Note: the PDK is modified. The flow below ran on IHP SG13G2 with a modified .lib file, in which the cells' delays, pin capacitances and power were randomly rescaled. The results are therefore not those of the original IHP SG13G2. The other PDK files (.lef, .gds, wire RC) are unchanged.

## src/rtl/lr_pkg.sv

```systemverilog
// rtl/lr_pkg.sv - shared types and constants for the LR message-memory sequencer
package lr_pkg;

  typedef enum logic [2:0] {
    ST_IDLE,
    ST_RD,
    ST_WAIT,
    ST_CAP,
    ST_WR
  } lr_state_e;

  localparam int CNU_CTL_W   = 7;
  localparam int CNU_CTL_ROW = 0;
  localparam int CNU_CTL_P01 = 1;
  localparam int CNU_CTL_P23 = 2;
  localparam int CNU_CTL_P45 = 3;
  localparam int CNU_CTL_GO  = 4;
  localparam int CNU_CTL_CAP = 5;
  localparam int CNU_CTL_WR2 = 6;

  localparam int D_WID     = 6;
  localparam int LR_WORD_W = 4*D_WID + 20;

endpackage

```

## src/rtl/lr_seq_ctrl_addr_gen.sv

```systemverilog
// rtl/lr_seq_ctrl_addr_gen.sv - row base register plus phase offset forming the LR memory address
module lr_addr_gen #(
  parameter int ADDR_W = 7
) (
  input  logic              clk,
  input  logic              reset_n,
  input  logic              clr,
  input  logic              inc,
  input  logic [1:0]        offset,
  output logic [ADDR_W-1:0] addr
);

  logic [ADDR_W-1:0] base_q, base_d;

  always_comb begin
    base_d = base_q;
    if (clr)
      base_d = '0;
    else if (inc)
      base_d = base_q + ADDR_W'(3);
  end

  always_ff @(posedge clk or negedge reset_n) begin
    if (!reset_n)
      base_q <= '0;
    else
      base_q <= base_d;
  end

  assign addr = base_q + ADDR_W'(offset);

endmodule

```

## src/rtl/lr_seq_ctrl.sv

```systemverilog
// rtl/lr_seq_ctrl.sv - row/iteration sequencer driving CNU strobes and LR memory accesses
// Optional LR_EARLY_STOP_EN: parity_ok at the last write of the final row ends decoding early.
module lr_seq_ctrl
  import lr_pkg::*;
#(
  parameter int N_ROW    = 36,
  parameter int ITER_MAX = 20,
  parameter int CNU_LAT  = 4,
  parameter int ADDR_W   = 7
) (
  input  logic              clk,
  input  logic              reset_n,
  input  logic              start,
  input  logic              parity_ok,
  output logic              busy,
  output logic              done,
  output logic [6:0]        cnu_ctl,
  output logic              iter_0,
  output logic [ADDR_W-1:0] mem_addr,
  output logic              mem_re,
  output logic              mem_we,
  output logic [4:0]        iter_cnt,
  output logic [5:0]        row_cnt
);

  localparam int PH_W = $clog2(CNU_LAT) + 1;

  lr_state_e         state_q, state_d;
  logic [PH_W-1:0]   ph_q, ph_d;
  logic [5:0]        row_q, row_d;
  logic [4:0]        iter_q, iter_d;
  logic              fin_q, fin_d;
  logic              busy_q, busy_d, done_q, done_d, iter_0_q, iter_0_d;
  logic              mem_re_q, mem_re_d, mem_we_q, mem_we_d;
  logic [6:0]        cnu_q, cnu_d;
  logic [ADDR_W-1:0] mem_addr_q, mem_addr_d, addr;
  logic [4:0]        iter_cnt_q, iter_cnt_d;
  logic [5:0]        row_cnt_q, row_cnt_d;
  logic              clr, inc, last_row, stop;

  lr_addr_gen #(.ADDR_W(ADDR_W)) u_addr_gen (
    .clk    (clk),
    .reset_n(reset_n),
    .clr    (clr),
    .inc    (inc),
    .offset (ph_q[1:0]),
    .addr   (addr)
  );

  assign last_row = (row_q == 6'(N_ROW - 1));
`ifdef LR_EARLY_STOP_EN
  assign stop = (iter_q == 5'(ITER_MAX - 1)) || parity_ok;
`else
  logic unused_parity_ok;
  assign unused_parity_ok = parity_ok;
  assign stop = (iter_q == 5'(ITER_MAX - 1));
`endif

  // Outputs are registered from the current state, so each phase appears one cycle after its state.
  always_comb begin
    state_d    = state_q;
    ph_d       = ph_q;
    row_d      = row_q;
    iter_d     = iter_q;
    fin_d      = 1'b0;
    clr        = 1'b0;
    inc        = 1'b0;
    busy_d     = (state_q != ST_IDLE);
    done_d     = fin_q;
    iter_0_d   = (state_q != ST_IDLE) && (iter_q == 5'd0);
    cnu_d      = '0;
    mem_addr_d = mem_addr_q;
    mem_re_d   = 1'b0;
    mem_we_d   = 1'b0;
    iter_cnt_d = iter_q;
    row_cnt_d  = row_q;
    case (state_q)
      ST_IDLE: begin
        if (start) begin
          state_d = ST_RD;
          ph_d    = '0;
          row_d   = '0;
          iter_d  = '0;
          clr     = 1'b1;
        end
      end
      ST_RD: begin
        mem_addr_d = addr;
        mem_re_d   = (iter_q != 5'd0);
        if (ph_q == PH_W'(0)) cnu_d[CNU_CTL_ROW] = 1'b1;
        if (ph_q == PH_W'(1)) cnu_d[CNU_CTL_P01] = 1'b1;
        if (ph_q == PH_W'(2)) cnu_d[CNU_CTL_P23] = 1'b1;
        if (ph_q == PH_W'(2)) begin
          state_d = ST_WAIT;
          ph_d    = '0;
        end else begin
          ph_d = ph_q + PH_W'(1);
        end
      end
      ST_WAIT: begin
        if (ph_q == PH_W'(0)) cnu_d[CNU_CTL_P45] = 1'b1;
        if (ph_q == PH_W'(1)) cnu_d[CNU_CTL_GO]  = 1'b1;
        if (ph_q == PH_W'(CNU_LAT - 1)) begin
          state_d = ST_CAP;
          ph_d    = '0;
        end else begin
          ph_d = ph_q + PH_W'(1);
        end
      end
      ST_CAP: begin
        cnu_d[CNU_CTL_CAP] = 1'b1;
        state_d            = ST_WR;
        ph_d               = '0;
      end
      ST_WR: begin
        mem_we_d   = 1'b1;
        mem_addr_d = addr;
        if (ph_q == PH_W'(0)) cnu_d[CNU_CTL_WR2] = 1'b1;
        if (ph_q == PH_W'(2)) begin
          ph_d = '0;
          if (last_row && stop) begin
            state_d = ST_IDLE;
            fin_d   = 1'b1;
          end else if (last_row) begin
            state_d = ST_RD;
            row_d   = '0;
            iter_d  = iter_q + 5'd1;
            clr     = 1'b1;
          end else begin
            state_d = ST_RD;
            row_d   = row_q + 6'd1;
            inc     = 1'b1;
          end
        end else begin
          ph_d = ph_q + PH_W'(1);
        end
      end
      default: state_d = ST_IDLE;
    endcase
  end

  always_ff @(posedge clk or negedge reset_n) begin
    if (!reset_n) begin
      state_q    <= ST_IDLE;
      ph_q       <= '0;
      row_q      <= '0;
      iter_q     <= '0;
      fin_q      <= 1'b0;
      busy_q     <= 1'b0;
      done_q     <= 1'b0;
      iter_0_q   <= 1'b0;
      cnu_q      <= '0;
      mem_addr_q <= '0;
      mem_re_q   <= 1'b0;
      mem_we_q   <= 1'b0;
      iter_cnt_q <= '0;
      row_cnt_q  <= '0;
    end else begin
      state_q    <= state_d;
      ph_q       <= ph_d;
      row_q      <= row_d;
      iter_q     <= iter_d;
      fin_q      <= fin_d;
      busy_q     <= busy_d;
      done_q     <= done_d;
      iter_0_q   <= iter_0_d;
      cnu_q      <= cnu_d;
      mem_addr_q <= mem_addr_d;
      mem_re_q   <= mem_re_d;
      mem_we_q   <= mem_we_d;
      iter_cnt_q <= iter_cnt_d;
      row_cnt_q  <= row_cnt_d;
    end
  end

  assign busy     = busy_q;
  assign done     = done_q;
  assign iter_0   = iter_0_q;
  assign cnu_ctl  = cnu_q;
  assign mem_addr = mem_addr_q;
  assign mem_re   = mem_re_q;
  assign mem_we   = mem_we_q;
  assign iter_cnt = iter_cnt_q;
  assign row_cnt  = row_cnt_q;

endmodule
```

## config.mk

```make
export PLATFORM = ihp-sg13g2
export DESIGN_NAME = lr_seq_ctrl
export DESIGN_NICKNAME = d
export VERILOG_FILES = /design/src/rtl/lr_pkg.sv /design/src/rtl/lr_seq_ctrl_addr_gen.sv /design/src/rtl/lr_seq_ctrl.sv
export SDC_FILE = /design/constraint.sdc
export NUM_CORES = 1
export LEC_CHECK = 0
export ABC_AREA = 1
export BUFFER_PORTS_ARGS = -buffer_cell sg13g2_buf_4
export CAP_MARGIN = 10
export CORE_MARGIN = 20
export CORE_UTILIZATION = 30
export DETAILED_ROUTE_END_ITERATION = 6
export HOLD_SLACK_MARGIN = 0.12
export LIB_FILES = /design/modified/sg13g2_stdcell_typ_1p20V_25C.lib
export PLACE_DENSITY = 0.54
export SETUP_SLACK_MARGIN = 0.2
export SLEW_MARGIN = 10
export SYNTH_ARGS = -nofsm -noshare
export SYNTH_HDL_FRONTEND = slang
export SYNTH_SLANG_ARGS = --single-unit
```

## constraint.sdc

```tcl
create_clock -name clk -period 1.3 [get_ports clk]
set_input_delay 0.195 -clock clk [delete_from_list [all_inputs] [get_ports clk]]
set_output_delay 0.195 -clock clk [all_outputs]
set_load 0.005 [all_outputs]
```

## ihp-sg13g2_excerpts/config.mk

```make
# Excerpt of ihp-sg13g2/config.mk
# A value set with ?= is a default, which the design's own settings replace.
export DONT_USE_CELLS += \
sg13g2_lgcp_1 \
sg13g2_sighold \
sg13g2_slgcp_1 \
sg13g2_dfrbp_2
export IO_PLACER_V ?= Metal2
export IO_PLACER_H ?= Metal3
export CORE_MARGIN ?= 17.5
export PLACE_DENSITY ?= 0.65
export MIN_ROUTING_LAYER    ?= Metal2
export MAX_ROUTING_LAYER    ?= Metal5
```

## ihp-sg13g2_excerpts/tech.lef

```lef
# Excerpt of ihp-sg13g2/lef/sg13g2_tech.lef
LAYER Metal2
  TYPE ROUTING ;
  DIRECTION VERTICAL ;
  PITCH 0.48 ;
  WIDTH 0.20 ;
END Metal2
LAYER Metal3
  TYPE ROUTING ;
  DIRECTION HORIZONTAL ;
  PITCH 0.42 ;
  WIDTH 0.20 ;
END Metal3
LAYER Metal4
  TYPE ROUTING ;
  DIRECTION VERTICAL ;
  PITCH 0.48 ;
  WIDTH 0.20 ;
END Metal4
LAYER Metal5
  TYPE ROUTING ;
  DIRECTION HORIZONTAL ;
  PITCH 0.42 ;
  WIDTH 0.20 ;
END Metal5
# Excerpt of ihp-sg13g2/lef/sg13g2_stdcell.lef
SITE CoreSite
  CLASS CORE ;
  SIZE 0.48 BY 3.78 ;
END CoreSite
```

## ihp-sg13g2_excerpts/setRC.tcl

```tcl
# Excerpt of ihp-sg13g2/setRC.tcl
# Resistance in kohm and capacitance in pF, per um of wire. Final timing uses extracted values instead.
set_layer_rc -layer Metal2 -resistance 2.53519E-03 -capacitance 1.69121E-04
set_layer_rc -layer Metal3 -resistance 1.54329E-03 -capacitance 1.82832E-04
set_layer_rc -layer Metal4 -resistance 6.31424E-04 -capacitance 1.66454E-04
set_layer_rc -layer Metal5 -resistance 6.84051E-04 -capacitance 8.57431E-05
set_wire_rc -signal -resistance 2.07259E-03 -capacitance 1.73072E-04
set_wire_rc -clock -resistance 2.48603E-03 -capacitance 1.44812E-04
```

## ihp-sg13g2_excerpts/modified/cells.lib

```liberty
/* modified .lib: these are not the original PDK's values */
/* Excerpt of the modified library that the flow read. It holds, for a selection of cell families,
   the type with the most instances after synthesis of the first run. Some cells of the worst setup
   path after layout of the first run are included. Some of that path's arcs have their delay table,
   with only the index points near the path's slews and loads. Further tables are examples, with
   their first few index points only. Other cells, attributes and tables are omitted. */
/* /design/modified/sg13g2_stdcell_typ_1p20V_25C.lib (modified) */
library (sg13g2_stdcell_typ_1p20V_25C) {
  delay_model : table_lookup;
  capacitive_load_unit (1,pf);
  leakage_power_unit : "1pW";
  time_unit : "1ns";
  voltage_unit : "1V";
  nom_voltage : 1.2;
  power_lut_template (POWER_7x7ds1) {
    variable_1 : input_transition_time;
    variable_2 : total_output_net_capacitance;
  }
  lu_table_template (TIMING_DELAY_7x7ds1) {
    variable_1 : input_net_transition;
    variable_2 : total_output_net_capacitance;
  }
  power_lut_template (passive_POWER_7x1ds1) {
    variable_1 : input_transition_time;
  }
  cell (sg13g2_a21oi_1) {
    area : 9.072;
    cell_leakage_power : 122.49;
    pin (Y) {
      direction : "output";
      function : "!((A1*A2)+B1)";
      max_capacitance : 0.3;
      timing () {
        related_pin : "A1";
        timing_sense : negative_unate;
        timing_type : combinational;
        cell_rise (TIMING_DELAY_7x7ds1) {
          index_1 ("0.0186, 0.0966");
          index_2 ("0.001, 0.0234");
          values ( \
            "0.0473793, 0.18049", \
            "0.0733743, 0.213274" \
          );
        }
      }
      internal_power () {
        related_pin : "B1";
        rise_power (POWER_7x7ds1) {
          index_1 ("0.0186, 0.0966");
          index_2 ("0.001, 0.0234, 0.039");
          values ( \
            "0.00127877, 0.00153391, 0.00151038", \
            "0.00124488, 0.00139201, 0.00141939" \
          );
        }
      }
    }
    pin (A1) {
      direction : "input";
      capacitance : 0.00253169;
    }
    pin (A2) {
      direction : "input";
      capacitance : 0.00256157;
    }
    pin (B1) {
      direction : "input";
      capacitance : 0.00241776;
    }
  }
  cell (sg13g2_and3_1) {
    area : 12.7008;
    cell_leakage_power : 184.794;
    pin (X) {
      direction : "output";
      function : "(A*B*C)";
      max_capacitance : 0.3;
      timing () {
        related_pin : "A";
        timing_sense : positive_unate;
        timing_type : combinational;
        cell_rise (TIMING_DELAY_7x7ds1) {
          index_1 ("0.0186, 0.0966, 0.174");
          index_2 ("0.001, 0.0234, 0.039");
          values ( \
            "0.141144, 0.259848, 0.328869", \
            "0.191069, 0.310574, 0.380048", \
            "0.227413, 0.349328, 0.418837" \
          );
        }
      }
    }
    pin (A) {
      direction : "input";
      capacitance : 0.00215536;
    }
    pin (B) {
      direction : "input";
      capacitance : 0.00213725;
    }
    pin (C) {
      direction : "input";
      capacitance : 0.00214411;
    }
  }
  cell (sg13g2_buf_2) {
    area : 9.072;
    cell_leakage_power : 306.811;
    pin (X) {
      direction : "output";
      function : "A";
      max_capacitance : 0.6;
    }
    pin (A) {
      direction : "input";
      capacitance : 0.00290738;
    }
  }
  cell (sg13g2_buf_8) {
    area : 23.5872;
    pin (X) {
      direction : "output";
      function : "A";
      max_capacitance : 2.4;
      timing () {
        related_pin : "A";
        timing_sense : positive_unate;
        timing_type : combinational;
        cell_rise (TIMING_DELAY_7x7ds1) {
          index_1 ("0.0186, 0.0966");
          index_2 ("0.001, 0.1872");
          values ( \
            "0.0676032, 0.15574", \
            "0.113351, 0.202911" \
          );
        }
      }
    }
    pin (A) {
      direction : "input";
      capacitance : 0.00950802;
    }
  }
  cell (sg13g2_dfrbpq_1) {
    area : 48.9888;
    cell_leakage_power : 1133.35;
    pin (Q) {
      direction : "output";
      function : "IQ";
      max_capacitance : 0.3;
    }
    pin (CLK) {
      direction : "input";
      capacitance : 0.00296356;
      internal_power () {
        rise_power (passive_POWER_7x1ds1) {
          index_1 ("0.0186, 0.0966, 0.174");
          values ( \
            "0.0104945, 0.0101275, 0.0101526" \
          );
        }
      }
    }
    pin (D) {
      direction : "input";
      capacitance : 0.00151899;
    }
    pin (RESET_B) {
      direction : "input";
      capacitance : 0.00544273;
    }
    ff (IQ,IQN) {
      clear : "RESET_B'";
      clocked_on : "CLK";
      next_state : "D";
    }
  }
  cell (sg13g2_dfrbpq_2) {
    area : 50.8032;
    pin (Q) {
      direction : "output";
      function : "IQ";
      max_capacitance : 0.6;
      timing () {
        related_pin : "CLK";
        timing_sense : non_unate;
        timing_type : rising_edge;
        cell_fall (TIMING_DELAY_7x7ds1) {
          index_1 ("0.0186, 0.0966");
          index_2 ("0.001, 0.0468, 0.078");
          values ( \
            "0.178472, 0.245211, 0.282724", \
            "0.218679, 0.285341, 0.322895" \
          );
        }
      }
    }
    pin (CLK) {
      direction : "input";
      capacitance : 0.00297359;
    }
    pin (D) {
      direction : "input";
      capacitance : 0.00152291;
    }
    pin (RESET_B) {
      direction : "input";
      capacitance : 0.00548987;
    }
    ff (IQ,IQN) {
      clear : "RESET_B'";
      clocked_on : "CLK";
      next_state : "D";
    }
  }
  cell (sg13g2_inv_1) {
    area : 5.4432;
    cell_leakage_power : 110.886;
    pin (Y) {
      direction : "output";
      function : "!(A)";
      max_capacitance : 0.3;
      timing () {
        related_pin : "A";
        timing_sense : negative_unate;
        timing_type : combinational;
        cell_rise (TIMING_DELAY_7x7ds1) {
          index_1 ("0.0186, 0.0966");
          index_2 ("0.001, 0.0234, 0.039");
          values ( \
            "0.0287906, 0.118856, 0.179392", \
            "0.0557668, 0.178331, 0.241279" \
          );
        }
      }
    }
    pin (A) {
      direction : "input";
      capacitance : 0.0026954;
    }
  }
  cell (sg13g2_nand2_1) {
    area : 7.2576;
    cell_leakage_power : 164.116;
    pin (Y) {
      direction : "output";
      function : "!(A*B)";
      max_capacitance : 0.3;
      timing () {
        related_pin : "A";
        timing_sense : negative_unate;
        timing_type : combinational;
        cell_rise (TIMING_DELAY_7x7ds1) {
          index_1 ("0.0186, 0.0966, 0.174");
          index_2 ("0.001, 0.0234");
          values ( \
            "0.0222636, 0.0851231", \
            "0.0428315, 0.126923", \
            "0.0530957, 0.160042" \
          );
        }
      }
      internal_power () {
        related_pin : "B";
        rise_power (POWER_7x7ds1) {
          index_1 ("0.0186, 0.0966, 0.174");
          index_2 ("0.001, 0.0234, 0.039");
          values ( \
            "0.00164961, 0.00177438, 0.00175351", \
            "0.0015206, 0.00165926, 0.00166365", \
            "0.00161898, 0.00160711, 0.00163849" \
          );
        }
      }
    }
    pin (A) {
      direction : "input";
      capacitance : 0.00328996;
    }
    pin (B) {
      direction : "input";
      capacitance : 0.00339506;
    }
  }
  cell (sg13g2_nand2_2) {
    area : 10.8864;
    pin (Y) {
      direction : "output";
      function : "!(A*B)";
      max_capacitance : 0.6;
      timing () {
        related_pin : "A";
        timing_sense : negative_unate;
        timing_type : combinational;
        cell_fall (TIMING_DELAY_7x7ds1) {
          index_1 ("0.0186, 0.0966, 0.174, 0.3294");
          index_2 ("0.001, 0.0468, 0.078");
          values ( \
            "0.0272038, 0.125917, 0.191085", \
            "0.0476909, 0.166487, 0.232447", \
            "0.0592502, 0.201726, 0.271732", \
            "0.0748088, 0.257169, 0.339006" \
          );
        }
      }
    }
    pin (A) {
      direction : "input";
      capacitance : 0.00637445;
    }
    pin (B) {
      direction : "input";
      capacitance : 0.00651297;
    }
  }
  cell (sg13g2_nand3_1) {
    area : 9.072;
    pin (Y) {
      direction : "output";
      function : "!(A*B*C)";
      max_capacitance : 0.3;
      timing () {
        related_pin : "A";
        timing_sense : negative_unate;
        timing_type : combinational;
        cell_fall (TIMING_DELAY_7x7ds1) {
          index_1 ("0.0186, 0.0966");
          index_2 ("0.001, 0.0234");
          values ( \
            "0.043051, 0.176638", \
            "0.0680322, 0.212739" \
          );
        }
      }
    }
    pin (A) {
      direction : "input";
      capacitance : 0.00328294;
    }
    pin (B) {
      direction : "input";
      capacitance : 0.00343082;
    }
    pin (C) {
      direction : "input";
      capacitance : 0.00339625;
    }
  }
  cell (sg13g2_nor2_1) {
    area : 7.2576;
    cell_leakage_power : 131.848;
    pin (Y) {
      direction : "output";
      function : "!(A+B)";
      max_capacitance : 0.3;
    }
    pin (A) {
      direction : "input";
      capacitance : 0.00288865;
    }
    pin (B) {
      direction : "input";
      capacitance : 0.00277311;
    }
  }
  cell (sg13g2_nor2_2) {
    area : 10.8864;
    pin (Y) {
      direction : "output";
      function : "!(A+B)";
      max_capacitance : 0.3;
      timing () {
        related_pin : "A";
        timing_sense : negative_unate;
        timing_type : combinational;
        cell_rise (TIMING_DELAY_7x7ds1) {
          index_1 ("0.0186, 0.0966");
          index_2 ("0.001, 0.0234, 0.039");
          values ( \
            "0.0409704, 0.110451, 0.157622", \
            "0.0652372, 0.142374, 0.190373" \
          );
        }
      }
    }
    pin (A) {
      direction : "input";
      capacitance : 0.00551315;
    }
    pin (B) {
      direction : "input";
      capacitance : 0.0053241;
    }
  }
  cell (sg13g2_o21ai_1) {
    area : 9.072;
    cell_leakage_power : 274.809;
    pin (Y) {
      direction : "output";
      function : "!((A1+A2)*B1)";
      max_capacitance : 0.3;
      timing () {
        related_pin : "A1";
        timing_sense : negative_unate;
        timing_type : combinational;
        cell_rise (TIMING_DELAY_7x7ds1) {
          index_1 ("0.0186, 0.0966, 0.174");
          index_2 ("0.001, 0.0234");
          values ( \
            "0.0955833, 0.319787", \
            "0.136348, 0.366126", \
            "0.162854, 0.405784" \
          );
        }
      }
    }
    pin (A1) {
      direction : "input";
      capacitance : 0.00367499;
    }
    pin (A2) {
      direction : "input";
      capacitance : 0.00364125;
    }
    pin (B1) {
      direction : "input";
      capacitance : 0.0034985;
    }
  }
  cell (sg13g2_or2_1) {
    area : 9.072;
    cell_leakage_power : 188.428;
    pin (X) {
      direction : "output";
      function : "(A+B)";
      max_capacitance : 0.3;
      timing () {
        related_pin : "A";
        timing_sense : positive_unate;
        timing_type : combinational;
        cell_rise (TIMING_DELAY_7x7ds1) {
          index_1 ("0.0186, 0.0966, 0.174");
          index_2 ("0.001, 0.0234");
          values ( \
            "0.0586214, 0.127235", \
            "0.0972716, 0.166429", \
            "0.122197, 0.192259" \
          );
        }
      }
    }
    pin (A) {
      direction : "input";
      capacitance : 0.00209844;
    }
    pin (B) {
      direction : "input";
      capacitance : 0.00195255;
    }
  }
  cell (sg13g2_xnor2_1) {
    area : 14.5152;
    cell_leakage_power : 222.034;
    pin (Y) {
      direction : "output";
      function : "!(A^B)";
      max_capacitance : 0.3;
      timing () {
        related_pin : "A";
        timing_sense : non_unate;
        timing_type : combinational;
        cell_rise (TIMING_DELAY_7x7ds1) {
          index_1 ("0.0186, 0.0966, 0.174");
          index_2 ("0.001, 0.0234, 0.039");
          values ( \
            "0.0576599, 0.1976, 0.292928", \
            "0.0868541, 0.231698, 0.327412", \
            "0.10499, 0.261149, 0.35769" \
          );
        }
      }
    }
    pin (A) {
      direction : "input";
      capacitance : 0.00579044;
    }
    pin (B) {
      direction : "input";
      capacitance : 0.00524096;
    }
  }
}
```

The following results are with the modified .lib, not the original.
The excerpt's cells in the synthesized netlist of the first run:

Instances and area
* dfrbpq_1: number 55, area 2694.4 µm²
* nand2_1: number 50, area 362.9 µm²
* nand3_1: number 41, area 372.0 µm²
* a21oi_1: number 21, area 190.5 µm²
* nor2_1: number 21, area 152.4 µm²
* inv_1: number 18, area 98.0 µm²
* xnor2_1: number 9, area 130.6 µm²
* nand2_2: number 6, area 65.3 µm²
* nor2_2: number 3, area 32.7 µm²
* buf_2: number 2, area 18.1 µm²
* o21ai_1: number 2, area 18.1 µm²
* buf_8: number 1, area 23.6 µm²
* and3_1: number 1, area 12.7 µm²
* or2_1: number 1, area 9.1 µm²
* types not in the excerpt (14): number 33, area 324.7 µm²
* total: number 264, area 4505.1 µm²

Worst setup path after layout of the first run, arc by arc:

With extracted wires. A load is pins plus wire; the timer also models wire resistance, so a delay can differ from the table's value at that load.

* kind: register to register
* launch clock arrival: 0.2998 ns

Arc by arc
* dfrbpq_2: pins CLK to Q, edges rise to fall, input wire delay 0.0000 ns, slew at the input 0.0646 ns, fanout 5, load capacitance 0.0242 pF, arc delay 0.2359 ns
* nor2_2: pins A to Y, edges fall to rise, input wire delay 0.0002 ns, slew at the input 0.0531 ns, fanout 3, load capacitance 0.0151 pF, arc delay 0.0974 ns
* nand2_2: pins A to Y, edges rise to fall, input wire delay 0.0001 ns, slew at the input 0.0847 ns, fanout 4, load capacitance 0.0188 pF, arc delay 0.0896 ns
* nor2_2: pins A to Y, edges fall to rise, input wire delay 0.0001 ns, slew at the input 0.0735 ns, fanout 4, load capacitance 0.0184 pF, arc delay 0.1163 ns
* nand2_2: pins A to Y, edges rise to fall, input wire delay 0.0001 ns, slew at the input 0.1105 ns, fanout 3, load capacitance 0.0178 pF, arc delay 0.0948 ns
* nand2_2: pins A to Y, edges fall to rise, input wire delay 0.0002 ns, slew at the input 0.0748 ns, fanout 2, load capacitance 0.0242 pF, arc delay 0.0745 ns
* buf_8: pins A to X, edges rise to rise, input wire delay 0.0003 ns, slew at the input 0.0675 ns, fanout 7, load capacitance 0.0346 pF, arc delay 0.1121 ns
* nand3_1: pins A to Y, edges rise to fall, input wire delay 0.0006 ns, slew at the input 0.0383 ns, fanout 1, load capacitance 0.0074 pF, arc delay 0.0884 ns
* nand2_1: pins A to Y, edges fall to rise, input wire delay 0.0001 ns, slew at the input 0.0844 ns, fanout 1, load capacitance 0.0035 pF, arc delay 0.0485 ns

* arrival time: 1.2591 ns
* required time: 1.4767 ns
* slack: 0.2175 ns

The following results are with the modified .lib, not the original.
==> summary.md, run 1 <==
| Metric | Value |
|---|---|
| DRT Pass-1 Iters | 4 |
| Die width | 163 µm |
| Achievable frequency | 0.924 GHz |
| Status | complete, no violations |
| Total power | 4.74 mW |
| Max cap viols | 0 |
| Number of max-fanout violations in the final report | 0 |
| Vias per cell | 5.52 |
| Final hold vios | 0 |
| Total CTS buffers | 9 |
| CTS tree | done |
| CP Data Arrival Time | 1260 ps |
| FF+latch count, synth | 55 |
| Clock Latency Late Sink | 300 ps |
| Internal | 3.49 mW |
| Hold crit path type | reg -> reg |
| Mean Syn Cell Area | 17.1 µm² |
| # DRC | 0 |
| Final std cells w/o fill | 351 |
| CTS HTree Levels | 3 |
| Syn-to-layout area delta | 25.3% |
| Layout Nets | 356 |
| Slowest stage delay, CP | 240 ps |
| Critical-path cell list | nor2_2 > nand2_2 > nor2_2 > nand2_2 > nand2_2 > buf_8 > nand3_1 > nand2_1 |
| Initial Util | 0.315 |
| Initial antenna violation count | 0 |
| Placed insts | 320 |
| Sw Share | 0.264 |
| Max-slew headroom | 0.884 |
| Final setup fails | 0 |
| CP endpoint kind | register |
| DR iter-0 viols | 60 |
| Tap Count | 0 |
| Die area | 26400 µm² |
| Post-layout util | 0.395 |
| Synth warn | 1 |
| Post-synthesis cell type count | 28 |
| Reg area | 2720 µm² |
| Post-Syn Area | 4510 µm² |
| Period utilization | 0.833 |
| Ratio of cells with drive above 1 in the final layout | 0.299 |
| Commonest cells after routing, fill and taps aside | 45 x buf_4, 44 x nand2_1, 43 x dfrbpq_1 |
| Die Span Y | 163 µm |
| FP Rows | 31 |
| Gr usage total | 0.0392 |
| Power Dens Cells | 841 nW/µm² |
| WL/cell | 21.5 µm |
| Final Slew Violations | 0 |
| Routed vias | 1936 |
| Worst Path Max Fanout | 7 |
| Max clock buf depth | 2 |
| Clock slew seen by the registers of the worst setup and hold paths | 60 ps |
| Worst Setup Path Type | reg -> reg |
| Area of the core | 14300 µm² |
| Seq/Total Area, Yosys | 0.598 |
| Psw | 1.25 mW |
| Post-synth net total | 268 |
| Ant. Diodes | 0 |
| Total buffers and inverters traversed by the critical path | 1 |
| Seq pwr share | 0.608 |
| Final Skew | 6.68 ps |
| Critical path data required time | 1480 ps |
| Multi-input logic area | 1680 µm² |
| Peak VDD IR | 10400 µV |
| First-pass GRT wire length | 11800 µm |
| Clk pwr share | 0.123 |
| Filler instances | 890 |
| P_leak | 1220 nW |
| Critical path's top delay family | simple AND/OR/NAND/NOR gates |
| Largest net degree at the start of global routing | 9 |
| GRT overflow | 0 |
| Clock net sink count | 55 |
| Port-buffer cells | 32 |
| Final wirelength | 7540 µm |
| HPWL Detailed | 5610 µm |
| Combinational power share | 0.269 |
| Gpl congestion | 0.478 |
| Top Ports | 34 |
| Vias in the first global route | 1948 |
| Final min period | 1080 ps |
| Most common cell after layout, fill and taps aside | buf_4 |
| Syn Inst Count | 264 |
| Top cell by count, worst path | nand2_2 |
| Worst-margin pin slew | 291 ps |
| Root buf cell | buf_4 |
| Post-route setup TNS | 0 ps |
| DRT antenna net count | 0 |
| RSZ-0062 raised after global routing | true |
| Slowest cell on the critical path | dfrbpq_2 |
| Startpoint type of the worst setup path | register |
==> metrics by stage <==
stage	setup WS (ps)	hold WS, ps	cell area [µm²]
global placement	123	200	5170
floorplan	251	197	4510
global route	131	217	5640
detailed placement	101	200	5170
CTS	196	216	5400
finish	218	216	5640
==> flip-flops by register name (all words and copies together), names as in the netlist <==
name,cells
ph_q,3
cnu_ctl,7
state_q,3
iter_cnt,5
mem_re,1
mem_we,1
row_cnt,6
mem_addr,7
done_d,1
busy,1
done,1
iter_cnt_d,5
u_addr_gen.base_q,7
iter_0,1
row_cnt_d,6
==> power by group through the flow <==
stage	clock network (mW)	registers (mW)	logic (mW)
final	0.581	2.88	1.28
after global routing	0.655	2.91	1.43
after CTS	0.611	2.87	1.14
after detailed placement	0	2.91	1.09
after global placement	0	2.90	1.08
after floorplan	0	2.87	0.605
==> cell type report <==
cell class,count,area share
timing repair buffer,81,0.169
inverter,23,0.0270
sequential,55,0.481
clock buffer,10,0.0248
multi-input combinational,182,0.297
==> cells in the mapped netlist <==
cell type / number / area (µm²)
a21o_1: 1 / 12.7
nor2_2: 3 / 32.7
inv_4: 2 / 21.8
nand3_1: 41 / 372
nand4_1: 1 / 10.9
buf_1: 1 / 7.26
buf_2: 2 / 18.1
nand2b_1: 10 / 90.7
nor4_1: 2 / 21.8
dfrbpq_1: 55 / 2690
inv_1: 18 / 98.0
and3_1: 1 / 12.7
nor2b_2: 1 / 12.7
nand2_2: 6 / 65.3
or2_1: 1 / 9.07
nand2_1: 50 / 363
buf_8: 1 / 23.6
nor3_1: 3 / 27.2
xnor2_1: 9 / 131
nor2_1: 21 / 152
nand3b_1: 1 / 12.7
inv_2: 3 / 21.8
a22oi_1: 1 / 10.8
nor2b_1: 4 / 36.3
o21ai_1: 2 / 18.1
xor2_1: 2 / 29.0
a21oi_1: 21 / 191
and2_1: 1 / 9.07
==> cells by family (layout without fill, tap and decap cells) <==
logic type	count (synthesis)	in the layout	share of synthesized area
compound gates	25	25	0.0515
buf+inv	27	114	0.0423
simple gates	146	146	0.273
xor+xnor	11	11	0.0354
flops	55	55	0.598
==> per-layer routing <==
| layer | routed length (µm) | up-vias | GRT usage |
|---|---|---|---|
| Metal1 | - | 1086 | - |
| Metal2 | 4130 | 838 | 0.0970 |
| Metal4 | 44 | 0 | 0 |
| Metal3 | 3360 | 12 | 0.0635 |
| Metal5 | 0 | - | 0 |
==> path summary, 6_finish.rpt <==
kind / startpoint / end / slack [ps] / depth (start not counted)
hold / removal: done_d / done / 220 / 0
hold reg to reg: done_d / done / 220 / 0
max in group asynchronous: reset_n / cnu_ctl[0] / 250 / 4
min in group asynchronous: reset_n / mem_addr[6] / 580 / 2
setup / recovery: state_q[0] / row_cnt_d[3] / 220 / 8
setup reg to reg: state_q[0] / row_cnt_d[3] / 220 / 8
==> what timing repair did <==
action,CTS,global route
resized for setup,11,38
setup buffers,5,15
endpoints found under the hold margin,3,0
pin swaps,4,7
setup endpoints to repair,29,29
hold buffers,1,0
Note: power is estimated with default switching activity, not from simulation.
==> run 2: changes to the inputs <==
--- a/config.mk
+++ b/config.mk
@@ -5,7 +5,7 @@
 export SDC_FILE = /design/constraint.sdc
 export NUM_CORES = 1
 export LEC_CHECK = 0
-export ABC_AREA = 1
+export ABC_AREA = 0
 export BUFFER_PORTS_ARGS = -buffer_cell sg13g2_buf_4
 export CAP_MARGIN = 10
 export CORE_MARGIN = 20
==> constraint.sdc (replaced) <==
create_clock -name clk -period 1 [get_ports clk]
set_input_delay 0.15 -clock clk [delete_from_list [all_inputs] [get_ports clk]]
set_output_delay 0.15 -clock clk [all_outputs]
set_load 0.005 [all_outputs]
The following results are with the modified .lib, not the original.
==> run 2 against run 1 <==
The flow now finishes with violations (setup timing). Cell count increased by 15%. Die area increased by 0.15%. Global-route usage increased by 0.85 points. Critical path type unchanged. Critical endpoint is now iter_cnt_d[2]. Largest power group unchanged.
==> summary.md, run 2 <==
| Metric | Value |
|---|---|
| Final Skew | 12.8 ps |
| Die width | 163 µm |
| Metal3 Routed Length | 3660 µm |
| PnR worst setup slack | -305 ps |
| Wire length on Metal4 | 274 µm |
| Max cap viols | 0 |
| Slowest stage delay, CP | 320 ps |
| Vias in the first global route | 2335 |
| Largest net degree at the start of global routing | 9 |
| First-pass GRT wire length | 14200 µm |
| Ratio of cells with drive above 1 in the final layout | 0.425 |
| Tap Count | 0 |
| Gpl congestion | 0.481 |
| Initial Util | 0.315 |
| Post-route setup TNS | -6310 ps |
| Period utilization | 1.31 |
| # DRC | 0 |
| Slowest cell on the critical path | and4_2 |
| Critical path data required time | 1170 ps |
| Clock Latency Late Sink | 310 ps |
| Hold crit path type | in -> async |
| RSZ-0062 raised after global routing | true |
| Die area | 26500 µm² |
| CP Data Arrival Time | 1480 ps |
| Die Span Y | 163 µm |
| Final hold vios | 0 |
| P_leak | 1090 nW |
| Synth warn | 1 |
| Placed insts | 363 |
| Number of max-fanout violations in the final report | 0 |
| Startpoint type of the worst setup path | register |
| Routed vias | 2202 |
| CTS tree | done |
| DRT Pass-1 Iters | 4 |
| Post-synthesis cell type count | 28 |
| Wl on Metal2 | 5040 µm |
| Yosys top cell area share | 0.597 |
| Layout Nets | 406 |
| Critical-path cell list | nor2b_2 > and4_2 > buf_2 > buf_8 > nand4_1 > xor2_1 > nor2_1 |
| Final setup fails | 37 |
| Vias per cell | 5.44 |
| Area of the core | 14300 µm² |
| DR iter-0 viols | 122 |
| Primary FF master, synth | dfrbpq_1 |
| Total CTS buffers | 9 |
| Peak VDD IR | 13900 µV |
| Critical path's top delay family | simple AND/OR/NAND/NOR gates |
| Worst Path Max Fanout | 3 |
| Final min period | 1310 ps |
| Clock net sink count | 55 |
| Placed Area | 5770 µm² |
| Final wirelength | 9010 µm |
| Final Slew Violations | 0 |
| Achievable frequency | 0.766 GHz |
| HPWL Detailed | 6410 µm |
| CP endpoint kind | register |
| WL/cell | 22.2 µm |
| FP Rows | 31 |
| Max-slew headroom | 0.889 |
| Reg2reg start | ph_q[1] |
| Total buffers and inverters traversed by the critical path | 2 |
| Syn-to-layout area delta | 55.0% |
| Cell type with the largest total area after synthesis | dfrbpq_1 |
| Final std cells w/o fill | 405 |
| Ant. Diodes | 0 |
| GRT overflow | 0 |
| Top Metal Used | Metal5 |
| Post-route cell area | 7000 µm² |
| Max clock buf depth | 2 |
| Root buf cell | buf_4 |
| CTS HTree Levels | 3 |
| Port-buffer cells | 32 |
| Top cells by area, synth | dfrbpq_1 60%, nor2_1 4.3%, o21ai_1 4.2% |
| R2r worst-path depth | 7 |
| Total power | 3.59 mW |
| Commonest cells after routing, fill and taps aside | 79 x buf_1, 49 x buf_8, 34 x dfrbpq_2 |
| Post-synth net total | 252 |
| Post-Syn Area | 4510 µm² |
| Most common cell after layout, fill and taps aside | buf_1 |
| Top Ports | 34 |
| FF+latch count, synth | 55 |
| Power Dens Cells | 512 nW/µm² |
| Failing checks | setup timing |
| Most common cell in the netlist | dfrbpq_1 |
| DRT antenna net count | 0 |
| Reg2reg end | iter_cnt_d[2] |
| Status | finished with violations |
| Dpl ws | -364 ps |
| Mean Syn Cell Area | 18.2 µm² |
| Flop2flop setup slack | -310 ps |
| Syn Inst Count | 248 |
| Initial antenna violation count | 0 |
| Gr usage total | 0.0476 |
| Worst Setup Path Type | reg -> reg |
| Worst-margin pin slew | 277 ps |
| Seq/Total Area, Yosys | 0.597 |
| Clock slew seen by the registers of the worst setup and hold paths | 70 ps |
| Top post-synthesis cells by count | 55 x dfrbpq_1, 27 x nor2_1, 21 x o21ai_1, 19 x a21oi_1, 14 x nor3_1 |
## run 2: cell types whose count changed in the layout (fill, tap and decap cells not counted), sizes merged, moves of 6 or more
cell | previous run | this run
a22oi | 1 | 7
and2 | 1 | 7
buf | 90 | 167
inv | 23 | 13
nand2 | 56 | 8
nand3 | 41 | 7
nor3 | 3 | 14
o21ai | 2 | 21
or3 | 0 | 8
## run 2: how the worst max path moves through the flow
stage                  startpoint                    to  slack (ps)  cells after the start
CTS                       ph_q[1]  u_addr_gen.base_q[1]        -300                      6
detailed placement        ph_q[1]  u_addr_gen.base_q[1]        -360                      6
global route              ph_q[1]  u_addr_gen.base_q[1]        -400                      6
finish                    ph_q[1]         iter_cnt_d[2]        -310                      7
global placement          ph_q[1]  u_addr_gen.base_q[1]        -320                      6
floorplan           iter_cnt_d[1]          row_cnt_d[3]        -320                      5
## run 2: final cells by class
class | count | area (µm²)
multi-input combinational | 169 | 1900
clock buffer | 14 | 169
timing repair buffer | 154 | 2070
sequential | 55 | 2760
inverter | 13 | 98.0
fill | 824 | 7350
## run 2: repair_timing
action	4_1_cts	5_1_grt
hold endpoints to repair	2	0
pin swaps	15	19
setup buffers	16	11
hold buffers	1	0
resized for setup	67	75
endpoints found under the setup margin	52	73
## run 2: kinds of logic after synthesis
kind of cell,synth area share
and+or+nand+nor,0.213
DFF,0.597
AOI/OAI and AO/OA,0.106
buffers and inverters,0.0342
xor gates and xnor gates,0.0418
muxes,0.00804
## run 2: per-stage QoR
stage | hold slack [ps] | util
2_1_floorplan | 197 | -
3_3_place_gp | 200 | 0.403
3_5_place_dp | 198 | 0.403
4_1_cts | 186 | 0.452
5_1_grt | 174 | 0.488
6_report | 197 | 0.488
## run 2: report_power, final
part / internal (mW) / total (mW) / switching, mW
registers: 2.71 / 2.71 / 0
logic: 0.0196 / 0.0563 / 0.0366
clock network: 0.327 / 0.821 / 0.492
## run 2: layer usage
| layer | track usage | up-vias |
|---|---|---|
| Metal1 | - | 1222 |
| Metal2 | 0.122 | 937 |
| Metal3 | 0.0741 | 41 |
| Metal4 | 0 | 2 |
| Metal5 | 0 | - |
==> run 3: changes to the inputs <==
--- a/config.mk
+++ b/config.mk
@@ -5,16 +5,15 @@
 export SDC_FILE = /design/constraint.sdc
 export NUM_CORES = 1
 export LEC_CHECK = 0
-export ABC_AREA = 0
+export ABC_AREA = 1
 export BUFFER_PORTS_ARGS = -buffer_cell sg13g2_buf_4
-export CAP_MARGIN = 10
+export CAP_MARGIN = 0
 export CORE_MARGIN = 20
 export CORE_UTILIZATION = 30
 export DETAILED_ROUTE_END_ITERATION = 6
 export HOLD_SLACK_MARGIN = 0.12
 export LIB_FILES = /design/modified/sg13g2_stdcell_typ_1p20V_25C.lib
 export PLACE_DENSITY = 0.54
-export SETUP_SLACK_MARGIN = 0.2
 export SLEW_MARGIN = 10
 export SYNTH_ARGS = -nofsm -noshare
 export SYNTH_HDL_FRONTEND = slang
The following results are with the modified .lib, not the original.
==> run 3 against run 2 <==
The flow still finishes with violations (setup timing). Utilization decreased by 6.7 points. Fmax up 24%. Cell count down 2.7%. Sequential power rose by 36%. Critical path depth unchanged. Via count shrank 4.8%. Global-route usage fell by 0.62 points. Combinational power grew to 34 times the previous value. Hold slack better by 27 ps. First-iteration DRC count shrank 34%. Flip-flop and latch count stayed put. Non-clock buffer count decreased by 35. Critical path type unchanged. Largest cell class unchanged. Largest power group unchanged.
==> summary.md, run 3 (synthesis results as in run 1) <==
| Metric | Value |
|---|---|
| Most common cell after layout, fill and taps aside | buf_1 |
| Initial antenna violation count | 0 |
| PnR worst setup slack | -52.0 ps |
| Critical path data required time | 1160 ps |
| Top Ports | 34 |
| Placed insts | 366 |
| Vias per cell | 5.32 |
| Initial Util | 0.315 |
| HPWL Detailed | 5900 µm |
| Gr usage total | 0.0414 |
| Slowest stage delay, CP | 230 ps |
| Layout Nets | 394 |
| Clock Latency Late Sink | 300 ps |
| Hold slack | 224 ps |
| WL/cell | 19.9 µm |
| # DRC | 0 |
| First-pass GRT wire length | 12500 µm |
| Largest net degree at the start of global routing | 9 |
| Routed vias | 2097 |
| Critical-path cell list | nor2_2 > nand2_2 > nor2_2 > nand3_1 > nand2_2 > nor2_1 > a21oi_1 |
| Failing checks | setup timing |
| Die Span Y | 163 µm |
| CTS HTree Levels | 3 |
| Status | finished with violations |
| Die area | 26400 µm² |
| Achievable frequency | 0.951 GHz |
| Syn-to-layout area delta | 33.5% |
| GRT overflow | 0 |
| Worst-margin pin slew | 205 ps |
| Startpoint type of the worst setup path | register |
| DRT antenna net count | 0 |
| RSZ-0062 raised after global routing | true |
| Root buf cell | buf_4 |
| Die width | 163 µm |
| Post-layout util | 0.421 |
| Final min period | 1050 ps |
| Final setup fails | 26 |
| CP Data Arrival Time | 1220 ps |
| Worst Setup Path Type | reg -> reg |
| Total CTS buffers | 9 |
| Gpl congestion | 0.485 |
| Period utilization | 1.05 |
| Port-buffer cells | 32 |
| P_leak | 1170 nW |
| Final Slew Violations | 0 |
| Total power | 6.45 mW |
| Max clock buf depth | 2 |
| Power Dens Cells | 1070 nW/µm² |
| Commonest cells after routing, fill and taps aside | 69 x buf_1, 47 x dfrbpq_1, 44 x nand2_1, 44 x buf_4, 41 x nand3_1 |
| Number of max-fanout violations in the final report | 0 |
| Clock net sink count | 55 |
| Final hold vios | 0 |
| Hold crit path type | reg -> reg |
| CP endpoint kind | register |
| Tap Count | 0 |
| Max-slew headroom | 0.918 |
| Total buffers and inverters traversed by the critical path | 0 |
| Dpl ws | -89.5 ps |
| Vias in the first global route | 2178 |
| CTS tree | done |
| Area of the core | 14300 µm² |
| Final wirelength | 7820 µm |
| Slowest cell on the critical path | dfrbpq_2 |
| Critical path's top delay family | simple AND/OR/NAND/NOR gates |
| Peak VDD IR | 16700 µV |
| DR iter-0 viols | 81 |
| Final Skew | 12.7 ps |
| Ant. Diodes | 0 |
| FP Rows | 31 |
| DRT Pass-1 Iters | 4 |
| Worst Path Max Fanout | 7 |
| Final std cells w/o fill | 394 |
| Ratio of cells with drive above 1 in the final layout | 0.277 |
| Clock slew seen by the registers of the worst setup and hold paths | 70 ps |
| Max cap viols | 0 |
## run 3: cell type report
class | instances | area, µm²
Fill cell | 897 | 8270
Clock buffer | 15 | 176
Sequential cell | 55 | 2710
Timing Repair Buffer | 119 | 1260
Inverter | 23 | 156
Multi-Input combinational cell | 182 | 1710
## run 3: repair_timing
action,in CTS,in global routing
setup buffers,5,9
hold buffers,1,0
pin swaps,9,5
setup endpoints to repair,30,32
endpoints found under the hold margin,3,0
gates resized for setup,19,14
## run 3: path summary, 6_finish.rpt
check                           depth (start not counted)        from            end  slack, ps
worst max-delay path                                    7  state_q[1]  iter_cnt_d[1]        -50
worst min-delay path                                    0      done_d           done        220
worst max register to register                          7  state_q[1]  iter_cnt_d[1]        -50
worst min register to register                          0      done_d           done        220
max in group asynchronous                               4     reset_n    iter_cnt[2]        100
min in group asynchronous                               2     reset_n    mem_addr[4]        570
## run 3: worst reg2reg max path: cells and delay by family, from the launching register on
family / cells / stage delay [ps]
flip-flops: 1 / 230
AND/OR/NAND/NOR: 6 / 630
AO/OA/AOI/OAI: 1 / 70
## run 3: layer usage
| metal | routed length, µm | global-route usage | vias to the layer above |
|---|---|---|---|
| Metal5 | 0 | 0 | - |
| Metal2 | 4190 | 0.0991 | 920 |
| Metal1 | - | - | 1164 |
| Metal3 | 3580 | 0.0699 | 13 |
| Metal4 | 46 | 0 | 0 |
## run 3: through the flow
step / cell area, µm² / TNS (ps)
6_report: 6010 / -955
3_5_place_dp: 5600 / -1220
3_3_place_gp: 5600 / -1090
2_1_floorplan: 4530 / -79.5
5_1_grt: 6010 / -3110
4_1_cts: 5900 / -780
## run 3: power breakdown
group          switching [mW]  total [mW]  internal (mW)
Clock                   0.496       0.834          0.337
Sequential              0.180        3.68           3.50
Combinational            1.08        1.94          0.859
Total                    1.75        6.45           4.70
